### src/rtl/alu_pkg.sv
// Shared types for the multi-cycle execution-stage ALU.
package alu_pkg;

  typedef enum logic [3:0] {
    ALU_ADD = 4'b0000,
    ALU_AND = 4'b0001,
    ALU_OR  = 4'b0010,
    ALU_SLL = 4'b0011,
    ALU_SLT = 4'b0100,
    ALU_SRL = 4'b0101,
    ALU_SUB = 4'b0110,
    ALU_XOR = 4'b0111,
    ALU_BEQ = 4'b1000,
    ALU_BNE = 4'b1001,
    ALU_BLT = 4'b1010,
    ALU_BGE = 4'b1011
  } alu_sel_t;

  typedef enum logic [1:0] {
    IDLE,
    EXEC,
    DONE
  } state_t;

endpackage

### src/rtl/alu_desplazador.sv
// Combinational single-step shifter: logical left (dir=0) or right (dir=1), zero fill.
module alu_desplazador #(
  parameter int WIDTH = 32,
  parameter int AW    = 5
) (
  input  logic             dir,
  input  logic [WIDTH-1:0] data,
  input  logic [AW-1:0]    amount,
  output logic [WIDTH-1:0] result
);

  always_comb begin
    result = dir ? (data >> amount) : (data << amount);
  end

endmodule

### src/rtl/alu_multiciclo.sv
// Execution-stage ALU: single-cycle logic/arith/compare/branch ops, iterative SLL/SRL,
// valid/ready handshake on request and result sides.
module alu_multiciclo
  import alu_pkg::*;
#(
  parameter int WIDTH      = 32,
  parameter int SHIFT_STEP = 1
) (
  input  logic             CLK,
  input  logic             RST_n,
  input  logic             IN_VALID,
  output logic             IN_READY,
  input  logic [3:0]       ALUSELECT,
  input  logic [WIDTH-1:0] OPA,
  input  logic [WIDTH-1:0] OPB,
  output logic [WIDTH-1:0] RES,
  output logic             ZERO,
  output logic             TAKEN,
  output logic             OUT_VALID,
  input  logic             OUT_READY
);

  localparam int SW = $clog2(WIDTH);
  localparam logic [SW:0] STEP = (SW+1)'(SHIFT_STEP);

  state_t           state;
  logic [WIDTH-1:0] data;
  logic [SW-1:0]    rem;
  logic             dir;

  logic [SW-1:0]    shamt_in;
  logic [SW-1:0]    step;
  logic [WIDTH-1:0] shifted;
  logic [WIDTH-1:0] op_res;
  logic             op_taken;
  logic             is_shift;

  assign shamt_in  = OPB[SW-1:0];
  assign IN_READY  = (state == IDLE);
  assign OUT_VALID = (state == DONE);

  // Never shift past the remaining amount so the last step lands exactly on shamt.
  always_comb begin
    step = rem;
    if ({1'b0, rem} > STEP) step = STEP[SW-1:0];
  end

  alu_desplazador #(
    .WIDTH(WIDTH),
    .AW   (SW)
  ) u_desplazador (
    .dir   (dir),
    .data  (data),
    .amount(step),
    .result(shifted)
  );

  // Shifts only take this path when shamt==0, where the result is OPA unchanged.
  always_comb begin
    op_res   = '0;
    op_taken = 1'b0;
    is_shift = 1'b0;
    case (alu_sel_t'(ALUSELECT))
      ALU_ADD: op_res = OPA + OPB;
      ALU_AND: op_res = OPA & OPB;
      ALU_OR:  op_res = OPA | OPB;
      ALU_XOR: op_res = OPA ^ OPB;
      ALU_SUB: op_res = OPA - OPB;
      ALU_SLT: op_res = {{(WIDTH-1){1'b0}}, ($signed(OPA) < $signed(OPB))};
      ALU_SLL, ALU_SRL: begin
        is_shift = 1'b1;
        op_res   = OPA;
      end
      ALU_BEQ: op_taken = (OPA == OPB);
      ALU_BNE: op_taken = (OPA != OPB);
      ALU_BLT: op_taken = ($signed(OPA) < $signed(OPB));
      ALU_BGE: op_taken = ($signed(OPA) >= $signed(OPB));
      default: ;
    endcase
  end

  always_ff @(posedge CLK or negedge RST_n) begin
    if (!RST_n) begin
      state <= IDLE;
      data  <= '0;
      rem   <= '0;
      dir   <= 1'b0;
      RES   <= '0;
      ZERO  <= 1'b0;
      TAKEN <= 1'b0;
    end else begin
      case (state)
        IDLE: begin
          if (IN_VALID) begin
            if (is_shift && (shamt_in != '0)) begin
              data  <= OPA;
              rem   <= shamt_in;
              dir   <= (ALUSELECT == ALU_SRL);
              state <= EXEC;
            end else begin
              RES   <= op_res;
              ZERO  <= (op_res == '0);
              TAKEN <= op_taken;
              state <= DONE;
            end
          end
        end
        EXEC: begin
          data <= shifted;
          rem  <= rem - step;
          if (rem == step) begin
            RES   <= shifted;
            ZERO  <= (shifted == '0);
            TAKEN <= 1'b0;
            state <= DONE;
          end
        end
        DONE: begin
          if (OUT_READY) state <= IDLE;
        end
        default: state <= IDLE;
      endcase
    end
  end

endmodule

### config.mk
export PLATFORM = ihp-sg13g2
export DESIGN_NAME = alu_multiciclo
export DESIGN_NICKNAME = d
export VERILOG_FILES = /design/src/rtl/alu_pkg.sv /design/src/rtl/alu_desplazador.sv /design/src/rtl/alu_multiciclo.sv
export SDC_FILE = /design/constraint.sdc
export NUM_CORES = 1
export LEC_CHECK = 0
export BUFFER_PORTS_ARGS = -buffer_cell sg13g2_buf_2
export CORE_UTILIZATION = 63
export CTS_CLUSTER_DIAMETER = 200
export DETAILED_ROUTE_END_ITERATION = 8
export PLACE_DENSITY = 0.84
export SYNTH_ARGS = -nofsm -noshare
export SYNTH_HDL_FRONTEND = slang
export SYNTH_SLANG_ARGS = --single-unit
export TNS_END_PERCENT = 1
### constraint.sdc
create_clock -name CLK -period 4.7 [get_ports CLK]
set_input_delay 0.705 -clock CLK [delete_from_list [all_inputs] [get_ports CLK]]
set_output_delay 0.705 -clock CLK [all_outputs]
set_load 0.02 [all_outputs]
== Yosys cells after proc, flatten, opt, wreduce, memory -nomap -nowiden ==
Cells that the tools add are included.
Storage, ports and cells
  input bits: 72
  register bits: 74
  word-level logic and storage cells: 79
Operators by class
  mux-type cells: 28
  magnitude comparators: 3
  $add $sub $neg: 3
  bitwise gates (word level): 3
  shifts and indexed selects: 2
  eq/ne operators: 21
  reduce and logical (&&, ||, !) cells: 12
Operators with widths (count)
  32-bit one-hot mux with 7 select lines: 1
  32-bit two-way mux: 6
  32-bit one-hot mux with 2 select lines: 2
  32-bit logical NOT: 2
  32-bit adder: 1
  32-bit bitwise AND: 1
  32-bit == test: 1
  32-bit >= comparator: 1
  32-bit < comparator: 1
  32-bit inequality test: 1
  32-bit OR: 1
  32-bit by 5-bit << shifter with 32-bit output: 1
  32-bit by 5-bit >> shifter with 32-bit output: 1
  32-bit subtractor: 1
  32-bit XOR: 1
  4-bit by 3-bit == test with 1-bit output, second input constant: 4
  4-bit == test, second input constant: 4
  5-bit two-way mux: 3
  5-bit one-hot mux with 2 select lines: 1
  3-bit AND reduction: 3
  4-bit by 2-bit == test with 1-bit output, second input constant: 2
  2-bit two-way mux: 4
  1-bit two-way mux: 7
  2-bit inequality test, second input constant: 3
  other kinds (17): 19

== Longest topological paths before layout ==
Gate-level depths: netlist of run 1.
  word-level depth: 7
  gate-level depth with buffers: 20
  depth with buffers taken out: 14

== Cells and area by module ==
A second synthesis of run 1 with hierarchy kept.
Second synthesis, totals
  cells, all modules: 1985
  area total of the unflattened synthesis: 24467.8 µm²
Modules (own cells, without submodules)
  alu_multiciclo: instances 1, area each 17530.7 µm², cells an instance 1502
  alu_desplazador: instances 1, area each 6937.2 µm², cells an instance 483

== Worst setup path after synthesis of run 1 ==
OpenSTA, ideal clock, no wires.
  path type: input -> register
  start: input port OPB[4]
  end: register ZERO
  setup slack: 1.800 ns
  cell stages on the path: 17
  arrival: 2.771 ns
  required time: 4.571 ns
  cells stage by stage: buf_2 -> buf_2 -> xor2_1 -> nand4_1 -> a221oi_1 -> or3_1 -> buf_1 -> a21oi_2 -> a221oi_1 -> xnor2_1 -> a221oi_1 -> nand4_1 -> nor4_2 -> nand4_1 -> nor4_2 -> nand4_1 -> o21ai_1
On the way
  word-level cells in the longest chain between the ends: 6
Ends and longest elaborated chain
  from (decl): line alu_multiciclo.sv:15  | input logic [WIDTH-1:0] OPB,
  32-bit subtractor (tied with other cells): line alu_multiciclo.sv:68  | ALU_SUB: op_res = OPA - OPB;
  32-bit one-hot mux with 7 select lines: line alu_multiciclo.sv:63  | case (alu_sel_t'(ALUSELECT))
  32-bit logical NOT: line alu_multiciclo.sv:102  | ZERO <= (op_res == '0);
  1-bit two-way mux: line alu_multiciclo.sv:95  | if (is_shift && (shamt_in != '0)) begin
  1-bit two-way mux: line alu_multiciclo.sv:94  | if (IN_VALID) begin
  1-bit one-hot mux with 2 select lines: line alu_multiciclo.sv:92  | case (state)
  to (signal assigned): line alu_multiciclo.sv:102
  to (signal assigned): line alu_multiciclo.sv:113  | ZERO <= (shifted == '0);
  to (decl): line alu_multiciclo.sv:17  | output logic ZERO,
Parallel ways exist; a longest one is shown, timed or not. The select of a mux whose other input is x is not followed.
A chain may end at the register's enable or synchronous reset.

== Worst setup path after layout of run 1 ==
  start: input port OPB[5]
  end: register ZERO
On the way
  word-level cells in the longest chain between the ends: 6
Ends and longest elaborated chain (line)
  32-bit subtractor (tied with other cells): alu_multiciclo.sv:68
  32-bit one-hot mux with 7 select lines (*): alu_multiciclo.sv:63
  32-bit logical NOT (*): alu_multiciclo.sv:102
  1-bit two-way mux (*): alu_multiciclo.sv:95
  1-bit two-way mux (*): alu_multiciclo.sv:94
  1-bit one-hot mux with 2 select lines (*): alu_multiciclo.sv:92
Mark *: on every way between the ends. The rest lies on a longest branch, timed or not. The select of a mux whose other input is x is not followed.

==> impl_results.md, run 1 <==
* Clk sink count at 74
* Clock Latency Late Sink at 0.30 ns
* Full die area at 43500 um2
* Critical path's most frequent cell: nand4_1
* Clock Skews at 0.0108 ns
* Reg clk slew, reported paths at 0.03 ns
* Vias in the first global route at 11516
* Total global routing overflow at 0
* Synth Flop Type: dfrbpq_1
* I/O Pins at 108
* H-tree lvl count at 4
* Nets at 1810
* Avg Synthesized Cell Area at 11.4 um2
* Top cells by count, synth: o21ai_1 (234), nand2_1 (191), a21oi_1 (154), buf_1 (134), nor2_1 (134)
* Initial Utilization at 0.644
* Pwr dens at 166 nW/um2
* Crit Path Category: in -> reg
* Die width at 209 um
* Warnings from Yosys at 1
* DR pass1 iterations at 5
* Ant diodes at 0
* Unrepaired setup endpoints after global routing: false
* Hold_buf cts at 0
* Slew @ Worst Pin at 0.675 ns
* Core Box Area at 29500 um2
* Post-synth top area share at 0.191
* Post-CTS resize count at 0
* Fin area at 19900 um2
* Sequential-to-total area share from yosys stat at 0.191
* Synth area leaders: dfrbpq_1 (19%), o21ai_1 (11%), a21oi_1 (7.4%)
* Seq. cell area at 3630 um2
* Tmin final at 3.62 ns
* Crit. End Element: register
* FF+latch count, synth at 74
* Reg2Reg Depth at 10
* Initial antenna violation count at 0
* Via count at 12706
* Final period util at 0.770
* TNS Setup at 0 ns
* Net Count, Synth at 1732
* Worst endpoint required time at 4.86 ns
* Cell taking the most area after synthesis: dfrbpq_1
* Gpl congestion at 0.569
* # Taps at 0
* VDD IR max at 5.97 mV
* Slew margin rel. at 0.731
* Crit-path slowest cell: a221oi_1
* Final setup viols at 0
* Area of the multi-input gates at 13000 um2
* Failing checks: max-fanout violations
* DRC Markers at 0
* Count leader, synth: o21ai_1
* Largest net degree at the start of global routing at 17
* Worst endpoint data arrival time at 3.78 ns
* Placed Area at 19100 um2
* # rows at 45
* Die height at 209 um
* Max-Cap Viols at 0
* Hold crit path type: reg -> reg
* CP max FO at 8
* Synth Instances at 1660
* Antenna-violating nets left at 0
* Mapped Area at 19000 um2
* Slew Viols, Final at 0
* Max Root-Sink Buffers at 2
* CP Launch Type: primary input
* Leakage at 0.694 uW
* Vias/cell at 7.29
* Crit-path max cell delay at 0.27 ns
* Hold Path Depth at 2
* Fillers at 1612
* GRT Util Overall at 0.149
* Max-fanout violation count at 1
* Status: finished with violations
* CTS tree: done
* Share of post-route cells with drive strength above 1 at 0.0821
* Synth-to-Final Area Change at 4.76%
* Wire per inst at 28.5 um
* Fin. Hold Viols at 0
* Fmax at 276 MHz
* Final wirelength at 49.6 mm
* Post-DP HPWL at 40.5 mm
* Global-route wire length before repair at 76.2 mm
* DRT iter0 DRCs at 1600
* CTS buffer count at 17
* Cells along the critical path: buf_2 > buf_1 > buf_1 > xor2_1 > nand4_1 > a221oi_1 > or3_1 > a21oi_2 > a221oi_1 > xnor2_1 > a221oi_1 > nand4_1 > nor4_2 > nand4_1 > nor4_2 > nand4_1 > o21ai_1
* # Post-CTS Setup Buffers at 0
* Input/output buffers at 107
* Distinct cells, synth at 37
* Clock root buffer master: buf_8
-- placed cells by master, fill, tap and decap left out --
cell and count:
o21ai_1 234, nand2_1 191, buf_1 165, a21oi_1 154, nor2_1 134, buf_2 107, dfrbpq_1 74, a22oi_1 71
inv_1 60, nor2b_1 59, a221oi_1 53, and2_1 43, mux2_1 42, xnor2_1 39, a21o_1 38, nor3_1 36
nand2b_1 33, nor4_1 32, nand3_1 31, xor2_1 22, or2_1 22, nand4_1 22, or3_1 19, buf_16 16
and3_1 10, nand3b_1 6, a21oi_2 5, or4_1 5, inv_2 4, nor3_2 4, and4_1 4, nor4_2 3
nor2b_2 1, nand2b_2 1, nor2_2 1, buf_8 1
-- per-layer routing --
layer,vias up,global-route usage,wire length (um),part of all wire
Metal1,6003,-,-,-
Metal5,-,0.00163,300,0.0060
Metal4,32,0.0115,5530,0.11
Metal2,5775,0.363,21600,0.44
Metal3,896,0.235,22200,0.45
-- sequential cells by signal (all words and copies together), names as in the netlist --
register	count
TAKEN	1
rem	5
ZERO	1
data	32
state	2
RES	32
dir	1
-- area by class of cell --
| cell class | count | share of cell area |
|---|---|---|
| inverters | 58 | 0.0162 |
| flip-flops and latches | 74 | 0.182 |
| repair buffers | 272 | 0.109 |
| clock buffers | 17 | 0.0377 |
| clock inverters | 6 | 0.00164 |
| multi-input cells | 1315 | 0.653 |
-- worst paths after layout --
path                              start  endpoint  slack, ns
worst max-delay path             OPB[5]      ZERO       1.08
worst min-delay path            RES[24]   RES[24]       0.28
worst max register to register   rem[1]      ZERO       2.04
worst min register to register  RES[24]   RES[24]       0.28
max in group asynchronous         RST_n  data[19]       3.03
min in group asynchronous         RST_n    RES[1]       0.63
-- cell families after synthesis --
kind of cell    synth area share
compound gates             0.296
xor+xnor                  0.0467
buf+inv                    0.125
flops                      0.191
mux                       0.0402
simple gates               0.302
-- where the power goes --
| group | internal [uW] | switching (uW) | total (uW) |
|---|---|---|---|
| combinational | 441 | 768 | 1210 |
| clock | 513 | 220 | 733 |
| sequential | 1220 | 133 | 1350 |
| total | 2170 | 1120 | 3290 |
-- metrics by stage --
stage | total power [uW] | setup WS (ns) | util | cells | hold WS, ns
after floorplan | 2160 | 1.80 | - | 1660 | 0.272
after global placement | 2490 | 0.999 | 0.648 | 1719 | 0.272
after detailed placement | 2530 | 0.968 | 0.648 | 1719 | 0.275
after CTS | 3270 | 1.21 | 0.675 | 1742 | 0.284
after global routing | 3440 | 0.905 | 0.675 | 1742 | 0.297
final | 3290 | 1.08 | 0.675 | 1742 | 0.281
-- worst max-delay path, delay by kind of cell --
kind / cells / cell delay, ns
XOR/XNOR: 2 / 0.39
AND/OR/NAND/NOR: 7 / 1.36
buffers and inverters: 3 / 0.39
AO/OA/AOI/OAI: 5 / 0.93
No activity file was read; power rests on OpenSTA's default activity.
==> inputs of run 2 (changes only) <==
- clock period: 4.7 -> 3.6 ns (I/O delays scaled with it)
==> run 2 against run 1 <==
Effect of this change:
- the flow still finishes with violations (max-fanout violations)
- register-to-register slack got worse by 0.98 ns
- die area unchanged
- global-route usage rose by 0.28 points
- routed wire length is 1.5% higher
- final area is 0.26% higher
- power grew 31%
- worst hold slack worse by 0.00057 ns
- sequential power grew 30%
- via count fell by 0.20%
- non-clock buffer count grew 5
- clock-buffer cell count is the same
- critical path type unchanged
- largest power group unchanged
==> impl_results.md, run 2 (synthesized netlist as in run 1, its figures left out) <==
* Status: finished with violations
* Failing checks: max-fanout violations
* # Taps at 0 (unchanged)
* Clock Latency Late Sink at 0.30 ns (about the same)
* Crit Path Category: in -> reg
* Wire per inst at 28.8 um (+1.2%)
* VDD IR max at 5.66 mV (-5.2%)
* Max-fanout violation count at 1 (unchanged)
* Hold crit path type: reg -> reg
* Via count at 12680 (-0.20%)
* Vias/cell at 7.26 (-0.49%)
* Total power at 4310 uW (+31%)
* Hold_ws at 0.280 ns (-0.000569 ns)
* Slew @ Worst Pin at 0.482 ns (-0.193 ns)
* Worst R2R Setup Slack at 1.06 ns (-0.98 ns)
* Leakage at 0.686 uW (-1.2%)
* Post-DP HPWL at 41.0 mm (+1.1%)
* Clock root buffer master: buf_8
* Total global routing overflow at 0 (unchanged)
* Top Registers: RES: 32 flops, data: 32 flops, rem: 5 flops
* Hold_buf cts at 0 (unchanged)
* Worst endpoint data arrival time at 3.27 ns (-0.51 ns)
* Final period util at 0.863
* Worst setup path start: OPB[0]
* Core Box Area at 29500 um2 (unchanged)
* TNS Setup at 0 ns (unchanged)
* Worst endpoint required time at 3.76 ns (-1.10 ns)
* H-tree lvl count at 4 (unchanged)
* Full die area at 43500 um2 (unchanged)
* CP Launch Type: primary input
* CP max FO at 8 (unchanged)
* # Post-CTS Setup Buffers at 0 (unchanged)
* Max Root-Sink Buffers at 2 (unchanged)
* Nets at 1815 (+0.28%)
* Metal4 Use GR at 0.0143 (+0.00276)
* Ant diodes at 0 (unchanged)
* Metal3 usage at 0.238 (+0.00297)
* Initial antenna violation count at 0 (unchanged)
* Gpl congestion at 0.556 (-2.3%)
* Worst r2r dst: ZERO
* Global-route wire length before repair at 77.7 mm (+1.9%)
* Min-Delay Endpoint: RES[25]
* Reg clk slew, reported paths at 0.03 ns (about the same)
* Largest net degree at the start of global routing at 17 (unchanged)
* Busiest grt layer: Metal2
* Metal2 Use GR at 0.370 (+0.00644)
* Reg2Reg Depth at 12 (+2)
* Fmax at 322 MHz
* Fin. Hold Viols at 0 (unchanged)
* Placed Area at 19200 um2 (+0.27%)
* Max-Cap Viols at 0 (unchanged)
* DRT iter0 DRCs at 1238 (-23%)
* Vias in the first global route at 11796 (+2.4%)
* Fin util at 0.676 (+0.00172)
* Clk sink count at 74 (unchanged)
* Final setup viols at 0 (unchanged)
* Tmin final at 3.11 ns
* Unrepaired setup endpoints after global routing: false
* CTS buffer count at 17 (unchanged)
* Final wirelength at 50.4 mm (+1.5%)
* Synth-to-Final Area Change at 5.03%
* Post-CTS resize count at 0 (unchanged)
* R2r startpoint: rem[4]
* # rows at 45 (unchanged)
* Slew margin rel. at 0.808 (+0.0770)
* Most common cell after layout, fill and taps aside: o21ai_1
* Antenna-violating nets left at 0 (unchanged)
* GRT Util Overall at 0.152 (+0.00276)
* Die width at 209 um (unchanged)
* Slew Viols, Final at 0 (unchanged)
* Most frequent cells in the layout: o21ai_1 (234), nand2_1 (191), buf_1 (162), a21oi_1 (154), nor2_1 (134)
* DR pass1 iterations at 5 (unchanged)
* Input/output buffers at 107 (unchanged)
* DRC Markers at 0 (unchanged)
* Fin area at 19900 um2 (+0.26%)
* HP Start: RES[25]
* CTS tree: done
* Pwr dens at 216 nW/um2 (+31%)
* Die height at 209 um (unchanged)
* I/O Pins at 108 (unchanged)
* Initial Utilization at 0.644 (unchanged)
* Clock Skews at 0.0122 ns (+0.00136 ns)
* Share of post-route cells with drive strength above 1 at 0.0864 (+0.00434)
* Crit. End Element: register
* Hold Path Depth at 2 (unchanged)
## run 2: cell type report
| cell class | count | area [um2] |
|---|---|---|
| clock inverters | 6 | 32.7 |
| repair buffers | 277 | 2220 |
| inverters | 58 | 323 |
| clock buffers | 17 | 749 |
| multi-input cells | 1315 | 13000 |
| flip-flops and latches | 74 | 3630 |
| fillers | 1609 | 9540 |
## run 2: worst max-delay path: stages
cell	delay, ns
buf_2	0.06
buf_1	0.14
a21o_1	0.15
a21oi_1	0.28
a21o_1	0.19
a22oi_1	0.15
a21oi_2	0.17
o21ai_1	0.25
a221oi_1	0.32
or3_1	0.20
o21ai_1	0.09
a221oi_1	0.19
nand4_1	0.16
nor4_2	0.15
nand4_1	0.14
o21ai_1	0.10
## run 2: per-stage QoR
stage	instances	setup slack, ns
global route	1747	0.257
finish	1747	0.494
detailed placement	1724	0.244
CTS	1747	0.550
floorplan	1660	0.865
global placement	1724	0.371
## run 2: how the worst max path moves through the flow
stage          endpoint  slack, ns  cells past startpoint
4_1_cts            ZERO       0.55                     16
3_3_place_gp       ZERO       0.37                     16
2_1_floorplan      ZERO       0.87                     17
5_1_grt            ZERO       0.26                     16
6_report           ZERO       0.49                     16
3_5_place_dp       ZERO       0.24                     16
## run 2: power breakdown
part	switching, uW	internal (uW)
registers	174	1590
clock network	290	669
logic	1010	577
## run 2: routing by layer
layer   wire length (um)  up-vias  part of all wire
Metal5               321        -            0.0064
Metal4              5330       37              0.11
Metal3             22100      860              0.44
Metal2             22600     5785              0.45
Metal1                 -     5998                 -
==> inputs of run 3 (changes only) <==
- CORE_UTILIZATION: 63 -> 40
- GPL_TIMING_DRIVEN: default -> 0
- PLACE_DENSITY: 0.84 -> default
==> run 3 against run 2 <==
Effect of this change:
- the flow still finishes with violations (max-fanout violations)
- core utilization is 22 points lower
- global-route usage fell by 2.6 points
- highest routed layer unchanged
- first-iteration DRC count increased by 2.0%
- worst hold slack worse by 0.0019 ns
==> impl_results.md, run 3 (synthesized netlist as in run 1, its figures left out) <==
* Worst setup path start: ALUSELECT[1]
* DRT iter0 DRCs at 1263 (+2.0%)
* Reg2Reg Depth at 13 (+1)
* Clock root buffer master: buf_8
* Wire per inst at 33.8 um (+17%)
* Status: finished with violations
* Total power at 4450 uW (+3.2%)
* CTS buffer count at 17 (unchanged)
* Clock Skews at 0.0164 ns (+0.00427 ns)
* Initial Utilization at 0.405 (-0.239)
* CP max FO at 8 (unchanged)
* I/O Pins at 108 (unchanged)
* Worst endpoint data arrival time at 3.63 ns (+0.36 ns)
* VDD IR max at 7.32 mV (+29%)
* # Taps at 0 (unchanged)
* Tmin final at 3.46 ns (+0.352 ns)
* Worst R2R Setup Slack at 1.11 ns (+0.05 ns)
* Max-fanout violation count at 1 (unchanged)
* Vias in the first global route at 12606 (+6.9%)
* Total global routing overflow at 0 (unchanged)
* Vias/cell at 7.19 (-0.97%)
* Fin. Hold Viols at 0 (unchanged)
* Fin area at 21200 um2 (+6.2%)
* Final setup viols at 0 (unchanged)
* Final period util at 0.961 (+0.0977)
* Crit Path Category: in -> reg
* Post-DP HPWL at 51.7 mm (+26%)
* Largest net degree at the start of global routing at 17 (unchanged)
* Gpl congestion at 0.522 (-6.2%)
* Input/output buffers at 46 (-57%)
* Core Box Area at 46800 um2 (+59%)
* Top Registers: RES: 32 flops, data: 32 flops, rem: 5 flops
* CP Launch Type: primary input
* Clk sink count at 74 (unchanged)
* Most common cell after layout, fill and taps aside: buf_1
* H-tree lvl count at 4 (unchanged)
* Worst endpoint required time at 3.77 ns (about the same)
* Most frequent cells in the layout: buf_1 (266), o21ai_1 (234), nand2_1 (191), a21oi_1 (154), nor2_1 (134)
* CP endpoint: ZERO
* Slew Viols, Final at 0 (unchanged)
* Fmax at 289 MHz (-10%)
* Max-Cap Viols at 0 (unchanged)
* Failing checks: max-fanout violations
* Via count at 13383 (+5.5%)
* Reg clk slew, reported paths at 0.03 ns (about the same)
* Die width at 253 um (+21%)
* Full die area at 63900 um2 (+47%)
* DR pass1 iterations at 5 (unchanged)
* Slew @ Worst Pin at 0.469 ns (-0.0131 ns)
* Nets at 1930 (+6.3%)
* DRC Markers at 0 (unchanged)
* Fin util at 0.452 (-0.225)
* Antenna-violating nets left at 0 (unchanged)
* Leakage at 1.69 uW (+150%)
* Slew margin rel. at 0.813 (+0.00521)
* Hold crit path type: reg -> reg
* Clock Latency Late Sink at 0.30 ns (about the same)
* Share of post-route cells with drive strength above 1 at 0.0881 (+0.00164)
* Global-route wire length before repair at 92.6 mm (+19%)
* # rows at 57 (+27%)
* Ant diodes at 0 (unchanged)
* Final wirelength at 63.0 mm (+25%)
* Crit. End Element: register
* Synth-to-Final Area Change at 11.5%
* Unrepaired setup endpoints after global routing: false
* Die height at 253 um (+21%)
* Initial antenna violation count at 0 (unchanged)
* GRT Util Overall at 0.126 (-0.0260)
* Placed Instances at 1837 (+6.6%)
* Placed Area at 20400 um2 (+6.2%)
* R2r startpoint: rem[2]
* Pwr dens at 210 nW/um2 (-2.8%)
* CTS tree: done
* Post-route insts no fill at 1862 (+6.6%)
* Worst r2r dst: ZERO
* Max Root-Sink Buffers at 2 (unchanged)
==> run 3: changes by cell type in the layout (fill, tap and decap cells not counted) <==
cell / delta
buf_8: +8
nor4_1: -1
buf_16: +2
buf_1: +104
nor4_2: +1
nor3_2: +1
buf_2: -30
buf_4: +31
nor3_1: -1
==> run 3: worst min path at each step <==
stage	startpoint	endpoint	cells past startpoint
5_1_grt	RES[26]	RES[26]	2
3_3_place_gp	RES[16]	RES[16]	2
6_report	RES[18]	RES[18]	2
3_5_place_dp	RES[19]	RES[19]	2
2_1_floorplan	data[0]	data[0]	2
4_1_cts	RES[19]	RES[19]	2
==> run 3: layout make-up <==
cell class / count / area, um2
fillers: 3023 / 25700
multi-input cells: 1315 / 13000
flip-flops and latches: 74 / 3630
plain buffers: 213 / 2050
repair buffers: 179 / 1380
clock buffers: 17 / 749
inverters: 58 / 323
clock inverters: 6 / 32.7
==> run 3: metal layers <==
layer	vias to the layer above	global-route usage	wire, um
Metal3	738	0.206	29000
Metal2	6365	0.300	28000
Metal5	-	0.00139	344
Metal1	6248	-	-
Metal4	32	0.00743	5600
==> run 3: timing repair <==
item	4_1_cts	5_1_grt
hold buffers	0	0
setup buffers	0	2
resized for setup	0	2
setup endpoints to repair	0	2
==> run 3: worst max-delay path, stage by stage <==
cell,delay [ns]
buf_1,0.18
buf_1,0.17
buf_1,0.23
nor4_1,0.10
buf_1,0.19
buf_2,0.15
buf_1,0.22
buf_2,0.17
buf_1,0.22
buf_4,0.14
buf_1,0.19
a221oi_1,0.35
and4_1,0.21
nand4_1,0.16
nor4_2,0.15
nand4_1,0.15
o21ai_1,0.10
==> run 3: per-stage QoR <==
step | hold slack (ns) | worst slack, ns | TNS, ns
after floorplan | 0.272 | 0.865 | 0
after global placement | 0.272 | 0.180 | 0
after detailed placement | 0.275 | -0.287 | -0.537
after CTS | 0.284 | 0.0459 | 0
after global routing | 0.291 | 0.00219 | 0
final | 0.278 | 0.142 | 0
==> run 3: report_power, final <==
group | total, uW | switching, uW | internal [uW]
clock network | 957 | 287 | 669
registers | 1760 | 174 | 1590
logic | 1730 | 1090 | 635
